===== src/rtl/mips_multicycle_ctrl_pkg.sv =====
// Shared encodings for the multi-cycle MIPS control FSM: opcodes, ALU/mux selects,
// state numbering and trap codes.
package mips_ctrl_pkg;

  localparam logic [5:0] R_TYPE = 6'b000000;
  localparam logic [5:0] LW     = 6'b100011;
  localparam logic [5:0] SW     = 6'b101011;
  localparam logic [5:0] BEQ    = 6'b000100;
  localparam logic [5:0] ADDI   = 6'b001000;
  localparam logic [5:0] ANDI   = 6'b001100;
  localparam logic [5:0] ORI    = 6'b001101;
  localparam logic [5:0] SLTI   = 6'b001010;
  localparam logic [5:0] J      = 6'b000010;

  localparam logic [3:0] ALU_ADD   = 4'b0000;
  localparam logic [3:0] ALU_SUB   = 4'b0001;
  localparam logic [3:0] ALU_FUNCT = 4'b0010;
  localparam logic [3:0] ALU_AND   = 4'b0011;
  localparam logic [3:0] ALU_OR    = 4'b0100;
  localparam logic [3:0] ALU_SLT   = 4'b0101;

  localparam logic [1:0] SRCB_RT      = 2'b00;
  localparam logic [1:0] SRCB_FOUR    = 2'b01;
  localparam logic [1:0] SRCB_IMM     = 2'b10;
  localparam logic [1:0] SRCB_IMM_SH2 = 2'b11;

  localparam logic [1:0] PCSRC_ALU    = 2'b00;
  localparam logic [1:0] PCSRC_ALUOUT = 2'b01;
  localparam logic [1:0] PCSRC_JUMP   = 2'b10;

  localparam logic [1:0] TRAP_NONE    = 2'b00;
  localparam logic [1:0] TRAP_ILLEGAL = 2'b01;
  localparam logic [1:0] TRAP_TIMEOUT = 2'b10;

  typedef enum logic [3:0] {
    S_RST    = 4'd0,
    S_FETCH  = 4'd1,
    S_DECODE = 4'd2,
    S_MEMADR = 4'd3,
    S_MEMRD  = 4'd4,
    S_MEMWB  = 4'd5,
    S_MEMWR  = 4'd6,
    S_REXEC  = 4'd7,
    S_RWB    = 4'd8,
    S_BRANCH = 4'd9,
    S_IEXEC  = 4'd10,
    S_IWB    = 4'd11,
    S_JUMP   = 4'd12,
    S_TRAP   = 4'd13
  } state_t;

  typedef struct packed {
    logic       pc_write;
    logic       pc_write_cond;
    logic       i_or_d;
    logic       mem_read;
    logic       mem_write;
    logic       ir_write;
    logic       mem_to_reg;
    logic       reg_dst;
    logic       reg_write;
    logic       alu_src_a;
    logic [1:0] alu_src_b;
    logic [3:0] alu_op;
    logic [1:0] pc_source;
    logic       instr_done;
  } ctrl_t;

  // ALU operation for the immediate-arithmetic group; opcode is held through IWB.
  function automatic logic [3:0] imm_aluop(input logic [5:0] op);
    case (op)
      ANDI:    return ALU_AND;
      ORI:     return ALU_OR;
      SLTI:    return ALU_SLT;
      default: return ALU_ADD;
    endcase
  endfunction

endpackage


===== src/rtl/mips_multicycle_ctrl_if.sv =====
// Controller <-> datapath bundle. Handshake: the memory raises mem_ready in the cycle a
// MemRead/MemWrite request completes; the controller holds its request until it sees it.
interface mips_multicycle_ctrl_if;
  logic [5:0] opcode;
  logic       mem_ready;
  logic       PCWrite;
  logic       PCWriteCond;
  logic       IorD;
  logic       MemRead;
  logic       MemWrite;
  logic       IRWrite;
  logic       MemtoReg;
  logic       RegDst;
  logic       RegWrite;
  logic       ALUSrcA;
  logic [1:0] ALUSrcB;
  logic [3:0] ALUop;
  logic [1:0] PCSource;
  logic       instr_done;

  modport master (
    input  opcode, mem_ready,
    output PCWrite, PCWriteCond, IorD, MemRead, MemWrite, IRWrite, MemtoReg,
           RegDst, RegWrite, ALUSrcA, ALUSrcB, ALUop, PCSource, instr_done
  );

  modport slave (
    output opcode, mem_ready,
    input  PCWrite, PCWriteCond, IorD, MemRead, MemWrite, IRWrite, MemtoReg,
           RegDst, RegWrite, ALUSrcA, ALUSrcB, ALUop, PCSource, instr_done
  );
endinterface


===== src/rtl/mips_multicycle_ctrl_timer.sv =====
// Counts consecutive cycles spent waiting on memory; expired flags the last allowed wait cycle.
module mem_wait_timer #(
  parameter int MEM_TIMEOUT = 16,
  parameter int TW          = 8
) (
  input  logic clk,
  input  logic reset,
  input  logic count_en,
  input  logic clear,
  output logic expired
);

  logic [TW-1:0] count;

  always_ff @(posedge clk or negedge reset) begin
    if (!reset)        count <= '0;
    else if (clear)    count <= '0;
    else if (count_en) count <= count + 1'b1;
  end

  assign expired = (count == TW'(MEM_TIMEOUT - 1));

endmodule


===== src/rtl/mips_multicycle_ctrl.sv =====
// Multi-cycle MIPS main control FSM with memory-wait timeout and sticky trap.
// Define MIPS_JUMP_EN to decode opcode 000010 (j) into the JUMP state.
module mips_multicycle_ctrl
  import mips_ctrl_pkg::*;
#(
  parameter int MEM_TIMEOUT = 16,
  parameter int TW          = 8
) (
  input  logic                   clk,
  input  logic                   reset,
  mips_multicycle_ctrl_if.master bus,
  output logic [1:0]             trap,
  output logic [3:0]             state
);

  state_t     cur, nxt;
  logic [1:0] trap_q, trap_nxt;
  logic       waiting, expired;
  ctrl_t      o;

  always_ff @(posedge clk or negedge reset) begin
    if (!reset) begin
      cur    <= S_RST;
      trap_q <= TRAP_NONE;
    end else begin
      cur    <= nxt;
      trap_q <= trap_nxt;
    end
  end

  always_comb begin
    nxt      = cur;
    trap_nxt = trap_q;
    case (cur)
      S_RST:    nxt = S_FETCH;
      S_FETCH: begin
        if (bus.mem_ready) nxt = S_DECODE;
        else if (expired) begin nxt = S_TRAP; trap_nxt = TRAP_TIMEOUT; end
      end
      S_DECODE: begin
        case (bus.opcode)
          LW, SW:                 nxt = S_MEMADR;
          R_TYPE:                 nxt = S_REXEC;
          BEQ:                    nxt = S_BRANCH;
          ADDI, ANDI, ORI, SLTI:  nxt = S_IEXEC;
`ifdef MIPS_JUMP_EN
          J:                      nxt = S_JUMP;
`endif
          default: begin nxt = S_TRAP; trap_nxt = TRAP_ILLEGAL; end
        endcase
      end
      S_MEMADR: nxt = (bus.opcode == LW) ? S_MEMRD : S_MEMWR;
      S_MEMRD: begin
        if (bus.mem_ready) nxt = S_MEMWB;
        else if (expired) begin nxt = S_TRAP; trap_nxt = TRAP_TIMEOUT; end
      end
      S_MEMWB:  nxt = S_FETCH;
      S_MEMWR: begin
        if (bus.mem_ready) nxt = S_FETCH;
        else if (expired) begin nxt = S_TRAP; trap_nxt = TRAP_TIMEOUT; end
      end
      S_REXEC:  nxt = S_RWB;
      S_RWB:    nxt = S_FETCH;
      S_BRANCH: nxt = S_FETCH;
      S_IEXEC:  nxt = S_IWB;
      S_IWB:    nxt = S_FETCH;
`ifdef MIPS_JUMP_EN
      S_JUMP:   nxt = S_FETCH;
`endif
      S_TRAP:   nxt = S_TRAP;
      default:  nxt = S_RST;
    endcase
  end

  // The counter restarts on any state change so each memory access gets its own budget.
  assign waiting = (cur == S_FETCH) || (cur == S_MEMRD) || (cur == S_MEMWR);

  mem_wait_timer #(.MEM_TIMEOUT(MEM_TIMEOUT), .TW(TW)) u_timer (
    .clk      (clk),
    .reset    (reset),
    .count_en (waiting && !bus.mem_ready),
    .clear    (bus.mem_ready || (nxt != cur)),
    .expired  (expired)
  );

  always_comb begin
    o = '0;
    case (cur)
      S_FETCH: begin
        o.mem_read = 1'b1;
        if (bus.mem_ready) begin
          o.ir_write  = 1'b1;
          o.pc_write  = 1'b1;
          o.alu_src_b = SRCB_FOUR;
          o.alu_op    = ALU_ADD;
          o.pc_source = PCSRC_ALU;
        end
      end
      S_DECODE: begin o.alu_src_b = SRCB_IMM_SH2; o.alu_op = ALU_ADD; end
      S_MEMADR: begin o.alu_src_a = 1'b1; o.alu_src_b = SRCB_IMM; o.alu_op = ALU_ADD; end
      S_MEMRD:  begin o.mem_read = 1'b1; o.i_or_d = 1'b1; end
      S_MEMWB:  begin o.reg_write = 1'b1; o.mem_to_reg = 1'b1; o.instr_done = 1'b1; end
      S_MEMWR: begin
        o.mem_write  = 1'b1;
        o.i_or_d     = 1'b1;
        o.instr_done = bus.mem_ready;
      end
      S_REXEC:  begin o.alu_src_a = 1'b1; o.alu_src_b = SRCB_RT; o.alu_op = ALU_FUNCT; end
      S_RWB:    begin o.reg_dst = 1'b1; o.reg_write = 1'b1; o.instr_done = 1'b1; end
      S_BRANCH: begin
        o.alu_src_a     = 1'b1;
        o.alu_src_b     = SRCB_RT;
        o.alu_op        = ALU_SUB;
        o.pc_write_cond = 1'b1;
        o.pc_source     = PCSRC_ALUOUT;
        o.instr_done    = 1'b1;
      end
      S_IEXEC: begin
        o.alu_src_a = 1'b1;
        o.alu_src_b = SRCB_IMM;
        o.alu_op    = imm_aluop(bus.opcode);
      end
      S_IWB: begin
        o.alu_src_a  = 1'b1;
        o.alu_src_b  = SRCB_IMM;
        o.alu_op     = imm_aluop(bus.opcode);
        o.reg_write  = 1'b1;
        o.instr_done = 1'b1;
      end
`ifdef MIPS_JUMP_EN
      S_JUMP:   begin o.pc_write = 1'b1; o.pc_source = PCSRC_JUMP; o.instr_done = 1'b1; end
`endif
      default:  o = '0;
    endcase
  end

  assign bus.PCWrite     = o.pc_write;
  assign bus.PCWriteCond = o.pc_write_cond;
  assign bus.IorD        = o.i_or_d;
  assign bus.MemRead     = o.mem_read;
  assign bus.MemWrite    = o.mem_write;
  assign bus.IRWrite     = o.ir_write;
  assign bus.MemtoReg    = o.mem_to_reg;
  assign bus.RegDst      = o.reg_dst;
  assign bus.RegWrite    = o.reg_write;
  assign bus.ALUSrcA     = o.alu_src_a;
  assign bus.ALUSrcB     = o.alu_src_b;
  assign bus.ALUop       = o.alu_op;
  assign bus.PCSource    = o.pc_source;
  assign bus.instr_done  = o.instr_done;
  assign trap            = trap_q;
  assign state           = cur;

endmodule


===== src/flat_wrapper.sv =====
// flat-port wrapper written by rule: the top's interface ports become plain ports
module mips_multicycle_ctrl_flat import mips_ctrl_pkg::*;
#(
  parameter int MEM_TIMEOUT = 16,
  parameter int TW          = 8
)
  (clk, reset, trap, state, bus_opcode, bus_mem_ready, bus_PCWrite, bus_PCWriteCond, bus_IorD, bus_MemRead, bus_MemWrite, bus_IRWrite, bus_MemtoReg, bus_RegDst, bus_RegWrite, bus_ALUSrcA, bus_ALUSrcB, bus_ALUop, bus_PCSource, bus_instr_done);
  mips_multicycle_ctrl_if bus_i ();
  input  logic clk;
  input  logic reset;
  output logic [1:0] trap;
  output logic [3:0] state;
  input wire logic [$bits(bus_i.opcode)-1:0] bus_opcode;
  input wire logic [$bits(bus_i.mem_ready)-1:0] bus_mem_ready;
  output wire logic [$bits(bus_i.PCWrite)-1:0] bus_PCWrite;
  output wire logic [$bits(bus_i.PCWriteCond)-1:0] bus_PCWriteCond;
  output wire logic [$bits(bus_i.IorD)-1:0] bus_IorD;
  output wire logic [$bits(bus_i.MemRead)-1:0] bus_MemRead;
  output wire logic [$bits(bus_i.MemWrite)-1:0] bus_MemWrite;
  output wire logic [$bits(bus_i.IRWrite)-1:0] bus_IRWrite;
  output wire logic [$bits(bus_i.MemtoReg)-1:0] bus_MemtoReg;
  output wire logic [$bits(bus_i.RegDst)-1:0] bus_RegDst;
  output wire logic [$bits(bus_i.RegWrite)-1:0] bus_RegWrite;
  output wire logic [$bits(bus_i.ALUSrcA)-1:0] bus_ALUSrcA;
  output wire logic [$bits(bus_i.ALUSrcB)-1:0] bus_ALUSrcB;
  output wire logic [$bits(bus_i.ALUop)-1:0] bus_ALUop;
  output wire logic [$bits(bus_i.PCSource)-1:0] bus_PCSource;
  output wire logic [$bits(bus_i.instr_done)-1:0] bus_instr_done;
  assign bus_i.opcode = bus_opcode;
  assign bus_i.mem_ready = bus_mem_ready;
  assign bus_PCWrite = bus_i.PCWrite;
  assign bus_PCWriteCond = bus_i.PCWriteCond;
  assign bus_IorD = bus_i.IorD;
  assign bus_MemRead = bus_i.MemRead;
  assign bus_MemWrite = bus_i.MemWrite;
  assign bus_IRWrite = bus_i.IRWrite;
  assign bus_MemtoReg = bus_i.MemtoReg;
  assign bus_RegDst = bus_i.RegDst;
  assign bus_RegWrite = bus_i.RegWrite;
  assign bus_ALUSrcA = bus_i.ALUSrcA;
  assign bus_ALUSrcB = bus_i.ALUSrcB;
  assign bus_ALUop = bus_i.ALUop;
  assign bus_PCSource = bus_i.PCSource;
  assign bus_instr_done = bus_i.instr_done;
  mips_multicycle_ctrl #(.MEM_TIMEOUT(MEM_TIMEOUT), .TW(TW)) u_core (.clk(clk), .reset(reset), .bus(bus_i), .trap(trap), .state(state));
endmodule

===== config.mk =====
export PLATFORM = ihp-sg13g2
export DESIGN_NAME = mips_multicycle_ctrl_flat
export DESIGN_NICKNAME = d
export VERILOG_FILES = /design/src/rtl/mips_multicycle_ctrl_pkg.sv /design/src/rtl/mips_multicycle_ctrl_if.sv /design/src/rtl/mips_multicycle_ctrl_timer.sv /design/src/rtl/mips_multicycle_ctrl.sv /design/src/flat_wrapper.sv
export SDC_FILE = /design/constraint.sdc
export NUM_CORES = 1
export LEC_CHECK = 0
export BUFFER_PORTS_ARGS = -buffer_cell sg13g2_buf_2
export CAP_MARGIN = 15
export CORE_AREA = 35 35 98 101
export DETAILED_ROUTE_END_ITERATION = 8
export DIE_AREA = 0 0 133 136
export PLACE_DENSITY = 0.8
export SKIP_CTS_REPAIR_TIMING = 1
export SYNTH_ARGS = -nofsm -noshare
export SYNTH_HDL_FRONTEND = slang
export SYNTH_HIERARCHICAL = 1
export SYNTH_SLANG_ARGS = --single-unit
export TNS_END_PERCENT = 30

===== constraint.sdc =====
create_clock -name clk -period 4.1 [get_ports clk]
set_clock_uncertainty 0.15 [all_clocks]
set_input_delay 0.205 -clock clk [delete_from_list [all_inputs] [get_ports clk]]
set_output_delay 0.205 -clock clk [all_outputs]
set_load 0.02 [all_outputs]

After elaboration in Yosys (flattened, before gate mapping)
Index checks and enable logic that the tools add are counted.
- register bits after elaboration: 14
- input port bits: 9
- logic and storage cells: 77
- add/subtract/negate cells: 1
- equality and inequality tests: 24
- multiplexer cells: 28
- reductions and logical operators: 21
- operators by type and width (kind ; number):
    $pmux W4 S9 ; 1
    $pmux W6 S6 ; 1
    $eq A6 B4 Y1 const B ; 4
    $eq A4 B4 Y1 const B ; 5
    $eq A4 B3 Y1 const B ; 4
    $mux W4 ; 4
    $mux W8 ; 2
    $pmux W4 S4 ; 1
    $eq A6 B6 Y1 const B ; 2
    $mux W1 ; 10
    $reduce_or A5 Y1 ; 2
    $pmux W3 S3 ; 1
    $add A8 B1 Y8 const B ; 1
    $eq A4 B2 Y1 const B ; 2
    $eq A8 B4 Y1 const B ; 1
    $mux W2 ; 4
    $pmux W2 S2 ; 2
    $reduce_or A2 Y1 ; 4
    $reduce_or A4 Y1 ; 2
    $reduce_or A8 Y1 ; 1
    $mux W7 ; 1
    $eq A6 B3 Y1 const B ; 1
    $logic_not A6 Y1 ; 1
    $reduce_or A3 Y1 ; 2
    11 further kinds ; 15

Logic depth before layout (Yosys ltp)
- word-level depth: 7
- depth in mapped cells: 8

By module
Netlist, hierarchy kept.
- by module, submodules not included (module ; instances ; cells each ; area an instance (µm²) ; sequential area each (µm²)):
    mips_multicycle_ctrl ; 1 ; 132 ; 1502.2 ; 293.9
    mem_wait_timer ; 1 ; 40 ; 714.9 ; 391.9

Worst setup path before layout
Ideal clock, no wire load.
- path type: reg2reg
- from: reg u_core.u_timer.count[0]
- to: reg u_core.u_timer.count[4]
- library setup time: 0.136 ns
- arrival time: 1.253 ns
- required time: 3.814 ns
- path slack: 2.561 ns
- cell stages (with the launch flop): 9
- buffers on the path: 0
- clock period less this slack: 1.539 ns
- cells stage by stage: dfrbpq_1 -> and4_1 -> and2_1 -> nor2b_1 -> a21oi_1 -> a21o_1 -> nand4_1 -> nand4_1 -> a21oi_1
- word-level cells in the longest chain between the ends: 7
- RTL lines (what ; line ; text):
    start, declared ; mips_multicycle_ctrl_timer.sv:13 ; logic [TW-1:0] count;
    start signal, assigned ; mips_multicycle_ctrl_timer.sv:18 ; else if (count_en) count <= count + 1'b1;
    $eq A8 B4 Y1 (*) ; mips_multicycle_ctrl_timer.sv:21 ; assign expired = (count == TW'(MEM_TIMEOUT - 1));
    named net u_core.expired ; mips_multicycle_ctrl.sv:18 ; logic waiting, expired;
    $mux W4 (*) ; mips_multicycle_ctrl.sv:38, mips_multicycle_ctrl.sv:55, mips_multicycle_ctrl.sv:60 ;
    $mux W4 (on tied branches) ; mips_multicycle_ctrl.sv:37, mips_multicycle_ctrl.sv:54, mips_multicycle_ctrl.sv:59 ;
    $pmux W4 S9 (*) ; mips_multicycle_ctrl.sv:34 ; case (cur)
    $ne A4 B4 Y1 (*) ; mips_multicycle_ctrl.sv:82 ; .clear (bus.mem_ready || (nxt != cur)),
    $logic_or A1 B1 Y1 (*) ; mips_multicycle_ctrl.sv:82 ;
    $mux W8 or $reduce_bool A2 Y1 (tied branches) ; - ;
The timed path passes the listed nets; every way through them passes the cells marked *. The select of a mux whose other input is x is not followed.
A chain may end at the register's enable or synchronous reset.

Worst setup path after layout
- from: reg u_core.cur[0], in the netlist u_core/state[0]
- to: reg u_core.u_timer.count[7]
- word-level cells in the longest chain between the ends: 6
- RTL lines (what ; line ; text):
    start, declared ; mips_multicycle_ctrl.sv:16 ; state_t cur, nxt;
    start signal, assigned ; mips_multicycle_ctrl.sv:26 ; cur <= nxt;
    $eq A4 B3 Y1, or another cell as far along ; mips_multicycle_ctrl.sv:34 ;
    $reduce_or A5 Y1 (no line), or another cell as far along ; - ;
    $pmux W4 S9 ; mips_multicycle_ctrl.sv:34 ;
    $ne A4 B4 Y1 ; mips_multicycle_ctrl.sv:82 ;
    $logic_or A1 B1 Y1 ; mips_multicycle_ctrl.sv:82 ;
    $mux W8 or $reduce_bool A2 Y1 (tied branches) ; - ;
Several ways; a longest one is shown, not always the timed one.

==> results_dict.tcl <==
set metrics [dict create \
    netlist-cell-type-count 35 \
    ff2ff_setup_slack_ns 2.18 \
    cts_inserted_buffers 3 \
    startpoint_type "flip-flop" \
    setup_viol 0 \
    globalplace.congestion 0.506 \
    crit_type "flip-flop to flip-flop" \
    maxCapViolCount 0 \
    p_sw_uw 254 \
    netlist.area_leader.share 0.309 \
    fp.dieW_um 133 \
    grt_start_max_net_pins 9 \
    wl_metal3_um 2260 \
    taps 0 \
    synthesis.area_mm2 0.00222 \
    swShare 0.422 \
    routed_wirelength_um 5370 \
    r2r_cells 8 \
    hpwl_um 4530 \
    p_comb_frac 0.556 \
    grtUsageTotal 0.0389 \
    worstSetupPathDepth 8 \
    area_growth_pct 12.3 \
    ys_seq_area_frac 0.309 \
    wire_per_inst_um 25.9 \
    p_int_uw 348 \
    power_density_mw_per_mm2 242 \
    htree_levels 1 \
    crit_required_ns 3.99 \
    dieArea_mm2 0.0181 \
    portBuffers 31 \
    worst-path-max-fanout 8 \
    wl_metal4_um 273 \
    post-route-drc-count 0 \
    end_kind "flip-flop" \
    rows 16 \
    drtAntennaViolNets 0 \
    grt_pass1_vias 1225 \
    die-height_um 136 \
    firstDrtPassIters 4 \
    cp.arrival_ns 1.81 \
    syn_inst 172 \
    rsz0062_at_grt "no" \
    post_drt_via_cell_ratio 6.51 \
    clk_pin_slew_worst_paths_ns 0.08 \
    critical-path-max-stage-delay_ns 0.39 \
    ys_top_cells_by_area "dfrbpq_1, a21oi_1, o21ai_1, nor2_1, nand2_1" \
    fin_hold_ws_ns 0.116 \
    worstReg2RegStart "u_core/state[0]$_DFF_PN0_" \
    seq_power_share 0.376 \
    cts_root_buf "buf_2" \
    drv_fanout 0 \
    antenna_cells 0 \
    fmax_mhz 522 \
    crit_path_start "u_core/state[0]$_DFF_PN0_" \
    slew_violations 0 \
    critPathSlowestCell "nand4_1" \
    worst_slew_pin_slew_ns 0.445 \
    hold_violations 0 \
    relSlewSlack 0.822 \
    ys_ff_latch 14 \
    io_pins 34 \
    clk_path_buf_depth 2 \
    wl_metal2_um 2830 \
    p_leak_uw 0.0917 \
    finalCritPeriodShare 0.467 \
    antenna_found_initial 0 \
    cp_cell_sequence "buf_1, buf_1, nand2b_1, a21oi_1, a22oi_1, a21o_1, nand4_1, a21oi_1" \
    synth_top_area_cell "dfrbpq_1" \
    r2r-end "u_core/u_timer/count[7]$_DFFE_PN0P_" \
    peakVddDrop_mv 1.84 \
    critPathBufInv 2 \
    min_path_type "input pin to asynchronous set/reset pin" \
    drive_gt1_frac 0.208 \
    syn_area_per_cell_um2 12.9 \
    fin_nets 218 \
    p_clk_frac 0.068 \
    crit_end "u_core/u_timer/count[7]$_DFFE_PN0P_" \
    start_util 0.583 \
    cts_sinks 14 \
    drt_iter0_markers 131 \
    tns_ns 0 \
    status "complete, no violations" \
    coreArea_mm2 0.00380 \
    vias 1347 \
    critPathTopFamily "simple AND/OR/NAND/NOR gates" \
    clk_latency_ns 0.17 \
    ys.flop_type "dfrbpq_1" \
    finalCriticalPeriod_ns 1.92 \
    globalRouteOverflowTotal 0 \
    cts_tree "built" \
    yosysWarnings 5 \
    grt_pass1_wl_um 8020 \
]
[metal layers]
metal / global-route usage / part of all wire
Metal4: 0 / 0.051
Metal5: 0 / 0.0013
Metal3: 0.0580 / 0.42
Metal2: 0.103 / 0.53
[synth_stat cells (2+ instances only)]
cell and instances:
a21oi_1 18, nor2_1 16, o21ai_1 15, dfrbpq_1 14, nand2_1 14, inv_1 11
nand3_1 9, buf_1 6, nand4_1 6, a21o_1 5, and2_1 5, nor2b_1 5
nor3_1 5, xor2_1 5, a22oi_1 4, or3_1 4, nand2b_1 3, nand3b_1 3
a221oi_1 2, buf_2 2, buf_8 2, nor2_2 2, nor2b_2 2, or2_1 2
xnor2_1 2
[registers in the layout (all words and copies together), names as in the netlist]
signal	flops
u_core/state	4
u_core/trap	2
u_core/u_timer/count	8
[worst min path at each step]
| stage | slack [ns] | from | to |
|---|---|---|---|
| after floorplan | 0.14 | u_core/u_timer/count[7]$_DFFE_PN0P_ | u_core/u_timer/count[7]$_DFFE_PN0P_ |
| after global placement | 0.13 | u_core/trap[1]$_DFFE_PN0P_ | u_core/trap[1]$_DFFE_PN0P_ |
| after detailed placement | 0.14 | u_core/trap[1]$_DFFE_PN0P_ | u_core/trap[1]$_DFFE_PN0P_ |
| after CTS | 0.11 | reset | u_core/u_timer/count[6]$_DFFE_PN0P_ |
| after global routing | 0.11 | reset | u_core/u_timer/count[4]$_DFFE_PN0P_ |
| final | 0.12 | reset | u_core/u_timer/count[4]$_DFFE_PN0P_ |
[power by group through the flow]
stage	Clock (uW)	Sequential [uW]	Combinational, uW
2_1_floorplan	0	241	220
3_3_place_gp	0	229	326
3_5_place_dp	0	230	334
4_1_cts	42.3	226	335
5_1_grt	46.9	228	362
6_report	41.1	226	334
[cell type report]
type	instances	area, um^2
Sequential cell	14	686
Inverter	11	59.9
Timing Repair Buffer	42	361
Clock buffer	3	27.2
Fill cell	213	1310
Multi-Input combinational cell	135	1340
Tie cell	2	14.5
[metrics by stage]
stage	cells	total power [uW]	setup WS [ns]	util	area, um^2
floorplan	173	461	2.56	-	2220
global placement	204	555	2.34	0.647	2460
detailed placement	204	565	2.24	0.647	2460
CTS	207	604	2.21	0.655	2490
global route	207	637	2.07	0.655	2490
finish	207	601	2.18	0.655	2490
[cell usage in the layout (no fill, tap or decap), types with 3 or more instances in the layout]
cell type   n
a21o_1      5
buf_2      34
inv_1      11
nor2b_1     5
a21oi_1    18
or3_1       4
a22oi_1     4
nand2_1    14
and2_1      5
xor2_1      5
nor2_1     16
nand2b_1    3
nor3_1      5
buf_1      11
dfrbpq_1   14
nand3b_1    3
o21ai_1    15
nand4_1     6
nand3_1     9
[cell families (layout without fill, tap and decap cells)]
kind of cell           count (synthesis)  after routing  share of synthesized area
AO/OA/AOI/OAI                         44             44                      0.196
XOR/XNOR                               7              7                     0.0458
buffers and inverters                 22             56                     0.0827
flip-flops                            14             14                      0.309
multiplexers                           1              1                    0.00818
other                                  1              2                    0.00327
AND/OR/NAND/NOR                       83             83                      0.354
Power figures use the tool's default switching activity.
